$ cat src/rtl/multi_cycle_ctrl_if.sv
// Control bundle between the multi-cycle CPU controller and its datapath.
// The illegal flag exists only when CTRL_ILLEGAL_TRAP_EN is defined.
interface multi_cycle_ctrl_if #(
  parameter int OP_W = 6
);
  logic [OP_W-1:0] opcode;
  logic            zero;
  logic            sign;
  logic [2:0]      state;
  logic            PCWre;
  logic [1:0]      PCSrc;
  logic            IRWre;
  logic            ALUSrcA;
  logic            ALUSrcB;
  logic [2:0]      ALUOp;
  logic            ExtSel;
  logic [1:0]      RegDst;
  logic            WrRegDSrc;
  logic            DBDataSrc;
  logic            RegWre;
  logic            mRD;
  logic            mWR;
`ifdef CTRL_ILLEGAL_TRAP_EN
  logic            illegal;

  modport master (
    input  opcode, zero, sign,
    output state, PCWre, PCSrc, IRWre, ALUSrcA, ALUSrcB, ALUOp, ExtSel,
           RegDst, WrRegDSrc, DBDataSrc, RegWre, mRD, mWR, illegal
  );
  modport slave (
    output opcode, zero, sign,
    input  state, PCWre, PCSrc, IRWre, ALUSrcA, ALUSrcB, ALUOp, ExtSel,
           RegDst, WrRegDSrc, DBDataSrc, RegWre, mRD, mWR, illegal
  );
`else
  modport master (
    input  opcode, zero, sign,
    output state, PCWre, PCSrc, IRWre, ALUSrcA, ALUSrcB, ALUOp, ExtSel,
           RegDst, WrRegDSrc, DBDataSrc, RegWre, mRD, mWR
  );
  modport slave (
    output opcode, zero, sign,
    input  state, PCWre, PCSrc, IRWre, ALUSrcA, ALUSrcB, ALUOp, ExtSel,
           RegDst, WrRegDSrc, DBDataSrc, RegWre, mRD, mWR
  );
`endif
endinterface

$ cat src/rtl/multi_cycle_ctrl.sv
// Multi-cycle CPU control unit: IF/ID/EXE/MEM/WB/HALT sequencer with combinational controls.
// Optional CTRL_ILLEGAL_TRAP_EN traps unknown opcodes into HALT and raises illegal.
module multi_cycle_ctrl #(
  parameter int OP_W = 6
) (
  input logic                 CLK,
  input logic                 Reset,
  multi_cycle_ctrl_if.master  bus
);

  localparam logic [OP_W-1:0] OP_ADD   = OP_W'(6'b000000);
  localparam logic [OP_W-1:0] OP_SUB   = OP_W'(6'b000001);
  localparam logic [OP_W-1:0] OP_ADDIU = OP_W'(6'b000010);
  localparam logic [OP_W-1:0] OP_AND   = OP_W'(6'b010000);
  localparam logic [OP_W-1:0] OP_ORI   = OP_W'(6'b010010);
  localparam logic [OP_W-1:0] OP_SLT   = OP_W'(6'b100110);
  localparam logic [OP_W-1:0] OP_SW    = OP_W'(6'b110000);
  localparam logic [OP_W-1:0] OP_LW    = OP_W'(6'b110001);
  localparam logic [OP_W-1:0] OP_BEQ   = OP_W'(6'b110100);
  localparam logic [OP_W-1:0] OP_BNE   = OP_W'(6'b110101);
  localparam logic [OP_W-1:0] OP_BLTZ  = OP_W'(6'b110110);
  localparam logic [OP_W-1:0] OP_J     = OP_W'(6'b111000);
  localparam logic [OP_W-1:0] OP_JR    = OP_W'(6'b111001);
  localparam logic [OP_W-1:0] OP_JAL   = OP_W'(6'b111010);
  localparam logic [OP_W-1:0] OP_HALT  = OP_W'(6'b111111);

  typedef enum logic [2:0] {
    S_IF   = 3'b000,
    S_ID   = 3'b001,
    S_EXE  = 3'b010,
    S_MEM  = 3'b011,
    S_WB   = 3'b100,
    S_HALT = 3'b101
  } state_e;

  state_e state_q, state_d;

  logic       pcWre, irWre, aluSrcB, extSel, wrRegDSrc, dbDataSrc, regWre, mRd, mWr;
  logic [1:0] pcSrc, regDst;
  logic [2:0] aluOp;
  logic       isRType;

  assign isRType = (bus.opcode == OP_ADD) || (bus.opcode == OP_SUB) ||
                   (bus.opcode == OP_AND) || (bus.opcode == OP_SLT);

  always_ff @(posedge CLK) begin
    if (!Reset) state_q <= S_IF;
    else        state_q <= state_d;
  end

  // Next state and controls; everything is held at 0 while Reset is low.
  always_comb begin
    state_d   = state_q;
    pcWre     = 1'b0;
    pcSrc     = 2'b00;
    irWre     = 1'b0;
    aluSrcB   = 1'b0;
    aluOp     = 3'b000;
    extSel    = 1'b0;
    regDst    = 2'b00;
    wrRegDSrc = 1'b0;
    dbDataSrc = 1'b0;
    regWre    = 1'b0;
    mRd       = 1'b0;
    mWr       = 1'b0;
    case (state_q)
      S_IF: begin
        irWre   = 1'b1;
        state_d = S_ID;
      end
      S_ID: begin
        case (bus.opcode)
          OP_J:    begin pcWre = 1'b1; pcSrc = 2'b11; state_d = S_IF; end
          OP_JR:   begin pcWre = 1'b1; pcSrc = 2'b10; state_d = S_IF; end
          OP_JAL:  begin pcWre = 1'b1; pcSrc = 2'b11; regWre = 1'b1; state_d = S_IF; end
          OP_HALT: state_d = S_HALT;
          OP_ADD, OP_SUB, OP_ADDIU, OP_AND, OP_ORI, OP_SLT,
          OP_SW, OP_LW, OP_BEQ, OP_BNE, OP_BLTZ: state_d = S_EXE;
          default: begin
`ifdef CTRL_ILLEGAL_TRAP_EN
            state_d = S_HALT;
`else
            pcWre   = 1'b1;
            state_d = S_IF;
`endif
          end
        endcase
      end
      S_EXE: begin
        extSel  = (bus.opcode != OP_ORI);
        state_d = S_WB;
        case (bus.opcode)
          OP_SUB:   aluOp = 3'b001;
          OP_AND:   aluOp = 3'b010;
          OP_SLT:   aluOp = 3'b100;
          OP_ADDIU: aluSrcB = 1'b1;
          OP_ORI:   begin aluOp = 3'b011; aluSrcB = 1'b1; end
          OP_LW, OP_SW: begin aluSrcB = 1'b1; state_d = S_MEM; end
          OP_BEQ:   begin aluOp = 3'b001; pcWre = 1'b1; pcSrc = {1'b0, bus.zero};  state_d = S_IF; end
          OP_BNE:   begin aluOp = 3'b001; pcWre = 1'b1; pcSrc = {1'b0, !bus.zero}; state_d = S_IF; end
          OP_BLTZ:  begin aluOp = 3'b001; pcWre = 1'b1; pcSrc = {1'b0, bus.sign};  state_d = S_IF; end
          default:  aluOp = 3'b000;
        endcase
      end
      S_MEM: begin
        if (bus.opcode == OP_SW) begin
          mWr     = 1'b1;
          pcWre   = 1'b1;
          state_d = S_IF;
        end else begin
          mRd     = 1'b1;
          state_d = S_WB;
        end
      end
      S_WB: begin
        regWre    = 1'b1;
        wrRegDSrc = 1'b1;
        pcWre     = 1'b1;
        regDst    = isRType ? 2'b10 : 2'b01;
        dbDataSrc = (bus.opcode == OP_LW);
        state_d   = S_IF;
      end
      S_HALT:  state_d = S_HALT;
      default: state_d = S_IF;
    endcase
  end

  assign bus.state     = Reset ? state_q : 3'b000;
  assign bus.PCWre     = Reset & pcWre;
  assign bus.PCSrc     = Reset ? pcSrc : 2'b00;
  assign bus.IRWre     = Reset & irWre;
  assign bus.ALUSrcA   = 1'b0;
  assign bus.ALUSrcB   = Reset & aluSrcB;
  assign bus.ALUOp     = Reset ? aluOp : 3'b000;
  assign bus.ExtSel    = Reset & extSel;
  assign bus.RegDst    = Reset ? regDst : 2'b00;
  assign bus.WrRegDSrc = Reset & wrRegDSrc;
  assign bus.DBDataSrc = Reset & dbDataSrc;
  assign bus.RegWre    = Reset & regWre;
  assign bus.mRD       = Reset & mRd;
  assign bus.mWR       = Reset & mWr;

`ifdef CTRL_ILLEGAL_TRAP_EN
  logic known;
  always_comb begin
    case (bus.opcode)
      OP_ADD, OP_SUB, OP_ADDIU, OP_AND, OP_ORI, OP_SLT, OP_SW, OP_LW,
      OP_BEQ, OP_BNE, OP_BLTZ, OP_J, OP_JR, OP_JAL, OP_HALT: known = 1'b1;
      default: known = 1'b0;
    endcase
  end
  // The IR is not reloaded in HALT, so the trapping opcode is still visible here.
  assign bus.illegal = Reset && (state_q == S_HALT) && !known;
`endif

endmodule

$ cat src/flat_wrapper.sv
// flat-port wrapper written by rule: the top's interface ports become plain ports
module multi_cycle_ctrl_flat 
#(
  parameter int OP_W = 6
)
  (CLK, Reset, bus_opcode, bus_zero, bus_sign, bus_state, bus_PCWre, bus_PCSrc, bus_IRWre, bus_ALUSrcA, bus_ALUSrcB, bus_ALUOp, bus_ExtSel, bus_RegDst, bus_WrRegDSrc, bus_DBDataSrc, bus_RegWre, bus_mRD, bus_mWR);
  multi_cycle_ctrl_if #(.OP_W(OP_W)) bus_i ();
  input logic CLK;
  input logic Reset;
  input wire logic [$bits(bus_i.opcode)-1:0] bus_opcode;
  input wire logic [$bits(bus_i.zero)-1:0] bus_zero;
  input wire logic [$bits(bus_i.sign)-1:0] bus_sign;
  output wire logic [$bits(bus_i.state)-1:0] bus_state;
  output wire logic [$bits(bus_i.PCWre)-1:0] bus_PCWre;
  output wire logic [$bits(bus_i.PCSrc)-1:0] bus_PCSrc;
  output wire logic [$bits(bus_i.IRWre)-1:0] bus_IRWre;
  output wire logic [$bits(bus_i.ALUSrcA)-1:0] bus_ALUSrcA;
  output wire logic [$bits(bus_i.ALUSrcB)-1:0] bus_ALUSrcB;
  output wire logic [$bits(bus_i.ALUOp)-1:0] bus_ALUOp;
  output wire logic [$bits(bus_i.ExtSel)-1:0] bus_ExtSel;
  output wire logic [$bits(bus_i.RegDst)-1:0] bus_RegDst;
  output wire logic [$bits(bus_i.WrRegDSrc)-1:0] bus_WrRegDSrc;
  output wire logic [$bits(bus_i.DBDataSrc)-1:0] bus_DBDataSrc;
  output wire logic [$bits(bus_i.RegWre)-1:0] bus_RegWre;
  output wire logic [$bits(bus_i.mRD)-1:0] bus_mRD;
  output wire logic [$bits(bus_i.mWR)-1:0] bus_mWR;
  assign bus_i.opcode = bus_opcode;
  assign bus_i.zero = bus_zero;
  assign bus_i.sign = bus_sign;
  assign bus_state = bus_i.state;
  assign bus_PCWre = bus_i.PCWre;
  assign bus_PCSrc = bus_i.PCSrc;
  assign bus_IRWre = bus_i.IRWre;
  assign bus_ALUSrcA = bus_i.ALUSrcA;
  assign bus_ALUSrcB = bus_i.ALUSrcB;
  assign bus_ALUOp = bus_i.ALUOp;
  assign bus_ExtSel = bus_i.ExtSel;
  assign bus_RegDst = bus_i.RegDst;
  assign bus_WrRegDSrc = bus_i.WrRegDSrc;
  assign bus_DBDataSrc = bus_i.DBDataSrc;
  assign bus_RegWre = bus_i.RegWre;
  assign bus_mRD = bus_i.mRD;
  assign bus_mWR = bus_i.mWR;
  multi_cycle_ctrl #(.OP_W(OP_W)) u_core (.CLK(CLK), .Reset(Reset), .bus(bus_i));
endmodule
$ cat config.mk
export PLATFORM = ihp-sg13g2
export DESIGN_NAME = multi_cycle_ctrl_flat
export DESIGN_NICKNAME = d
export VERILOG_FILES = /design/src/rtl/multi_cycle_ctrl_if.sv /design/src/rtl/multi_cycle_ctrl.sv /design/src/flat_wrapper.sv
export SDC_FILE = /design/constraint.sdc
export NUM_CORES = 1
export LEC_CHECK = 0
export ABC_CLOCK_PERIOD_IN_PS = 2300
export BUFFER_PORTS_ARGS = -buffer_cell sg13g2_buf_4
export CAP_MARGIN = 20
export CORE_AREA = 18 18 81 84
export DETAILED_ROUTE_END_ITERATION = 10
export DIE_AREA = 0 0 99 102
export PLACE_DENSITY = 0.46
export SYNTH_ARGS = -nofsm -noshare
export SYNTH_HDL_FRONTEND = slang
export SYNTH_SLANG_ARGS = --single-unit
export TNS_END_PERCENT = 10
$ cat constraint.sdc
create_clock -name CLK -period 2.3 [get_ports CLK]
set_clock_uncertainty 0.2 [all_clocks]
set_input_delay 0.69 -clock CLK [delete_from_list [all_inputs] [get_ports CLK]]
set_output_delay 0.69 -clock CLK [all_outputs]
set_load 0.02 [all_outputs]
==> impl_metrics.csv <==
group,metric,value,unit
sta,setup_viol,0,
floorplan,die_x,99,µm
setup_path,worst_setup_path_end_kind,"output pin",
synth,synthCells,91,
routing,post_drt_wl_per_cell,20.6,µm
clocking,cts_sinks,3,
final_layout,antenna_cells,0,
synth,yosysMostFrequentCell,"nor3_1",
job,maxCapViolations,0,
synth,synth.distinct_cells,27,
clocking,cts_buffers,3,
placed_design,place_area,0.00155,mm²
floorplan,fp.dieH,102,µm
setup_path,cp.buffers_inverters,2,
global_routing,grt_max_degree,9,
setup_path,required,1.41,ns
final_layout,regArea,147,µm²
final_layout,multi_input_comb_area,786,µm²
sta,drv_slew,0,
clocking,cts_tree,"built",
setup_path,critPathMaxFanout,5,
status,status,"complete, no violations",
clocking,clock_latency,0.14,ns
sta,drv_fanout,0,
placed_design,port_buffers,28,
routing,dr.pass1.iters,4,
power,p_leak,0.150,µW
sta,slew_headroom,93.5,%
sta,fin_crit,2.29,ns
setup_path,critPathMaxStageDelay,0.18,ns
routing,totalWireLength,3090,µm
synth,synth_top_area_cell,"dfrbpq_1",
synth,ys_seq_area_share,14.3,%
synth,netlist.area_leader.share,14.3,%
synth,avgSynthCellArea,11.3,µm²
setup_path,critPathLaunch,"Reset",
global_routing,grt_pass1_vias,834,
setup_path,worst_path_max_delay_cell,"nand4_1",
final_layout,final_cell_area,0.00182,mm²
final_layout,utilization,45.3,%
floorplan,pin_count,30,
sta,grt_setup_unrepaired,"true",
floorplan,rows,17,
floorplan,taps,0,
routing,ant_nets,0,
synth,synth_ff_type,"dfrbpq_1",
sta,max_clock_freq,437,MHz
final_layout,reg_top3,"u_core.state_q: 3 flops",
setup_path,crit_type,"input port to output pin",
global_routing,grt_first_pass_wirelength,4980,µm
routing,drtIter0Drc,19,
setup_path,critPathTopFamily,"simple AND/OR/NAND/NOR gates",
power,max-vdd-ir-drop,0.00145,V
global_routing,antenna_found_initial,0,
synth,ys_ff_latch,3,
floorplan,core_area,0.00401,mm²
synth,synth.area.top_cells,"dfrbpq_1 (14%), nor3_1 (8.8%), o21ai_1 (8.0%)",
power,power_density,107,mW/mm²
sta,hold_viol,0,
setup_path,arrival,1.40,ns
final_layout,largest_reg_flops,3,
final_layout,fin_nets,161,
setup_path,critPathLaunchType,"input port",
synth,yosysWarnings,1,
placed_design,gp_congestion,0.451,
final_layout,drive_above_1_share,38.0,%
final_layout,regMostFlops,"u_core.state_q",
setup_path,r2r_start,"u_core.state_q[1]$_SDFF_PN0_",
clocking,path_clk_slew,0.03,ns
sta,fin_crit_sh,99.5,%
clocking,root_buffer,"buf_2",
clocking,h-tree-depth,1,
routing,drc,0,
final_layout,fillers,264,
setup_path,path_cells,"buf_16 -> nand2_2 -> nor2b_2 -> nand4_1 -> nor3_2 -> a21o_1 -> buf_8",
placed_design,hpwlAfterDp,2580,µm
global_routing,overflow,0,
hold_path,hp-start,"u_core.state_q[0]$_SDFF_PN0_",
routing,via_per_inst,4.95,
synth,syn_area,0.00103,mm²
floorplan,initial_utilization,25.6,%
routing,vias,742,
global_routing,grt_usage,4.40,%
sta,tightest_slew,0.164,ns
hold_path,hp-class,"register to register",
floorplan,die_area,0.0101,mm²
synth,synth_common_cells,"nor3_1 (10), nand2_1 (9), o21ai_1 (9)",
final_layout,area_growth,77.0,%
clocking,cts_buffer_depth,2,
## layout by cell type, fill, tap and decap left out, types with 5 or more instances in the layout
cell type	synthesis	final
buf_1	1	25
buf_2	2	7
buf_4	2	24
inv_1	5	6
nand2_1	9	7
nor2_1	8	6
nor2b_1	6	5
nor3_1	10	5
nor3_2	0	5
o21ai_1	9	9
## worst register-to-register path, stage delays in order (launching register included)
cell and delay [ns]:
dfrbpq_1 0.24, nor2b_1 0.15, nand2_1 0.09, buf_2 0.13
o21ai_1 0.11
## metrics by stage
stage	std cells	hold slack, ns	worst slack, ns	setup TNS [ns]	power [µW]
final	150	0.174	0.0108	0	194
after global routing	150	0.210	-0.0722	-0.150	207
after CTS	148	0.178	-0.00115	-0.00115	182
after detailed placement	144	0.170	-0.0339	-0.0571	136
after global placement	144	0.163	-0.0159	-0.0159	136
after floorplan	93	0.121	-0.0689	-0.0689	113
## worst paths after layout
path                                        to  slack [ns]  cells after the start
setup reg to reg  u_core.state_q[1]$_SDFF_PN0_        1.24                      4
hold / removal    u_core.state_q[0]$_SDFF_PN0_        0.17                      1
hold reg to reg   u_core.state_q[0]$_SDFF_PN0_        0.17                      1
setup / recovery                    bus_RegWre        0.01                      7
## metal layers
layer	vias to the layer above	GRT usage, %	wire (µm)
Metal2	318	11.4	1860
Metal5	-	0	0
Metal1	424	-	-
Metal3	0	6.65	1230
Metal4	0	0	0
## layout make-up
cell class / instances / area share, %
Sequential cell: 3 / 8.08
Clock buffer: 3 / 1.50
Inverter: 5 / 1.50
Tie cell: 4 / 1.60
Timing Repair Buffer: 60 / 43.8
Multi-Input combinational cell: 74 / 43.2
Clock inverter: 1 / 0.299
## kinds of logic (layout without fill, tap and decap cells)
group / after synthesis / in the layout / synth area share, %
compound gates: 19 / 19 / 19.1
buf+inv: 12 / 69 / 14.7
flops: 3 / 3 / 14.3
mux: 2 / 2 / 3.53
other cells: 2 / 4 / 1.41
simple gates: 53 / 53 / 47.0
## report_power, final
part           internal, µW  total, µW  switching (µW)
registers              73.1       75.2            2.10
logic                  41.9       75.5            33.6
clock network          26.7       43.8            17.0
total                   142        194            52.7
## what timing repair did
item                                    in CTS  in global routing
cloned                                       0                  0
endpoints found under the setup margin       3                 11
hold buffers                                 0                  0
hold endpoints to repair                     0                  0
pin swaps                                    4                  9
resized for setup                            5                 24
setup buffers                                0                  2
Note: power is estimated with default switching activity, not from simulation.
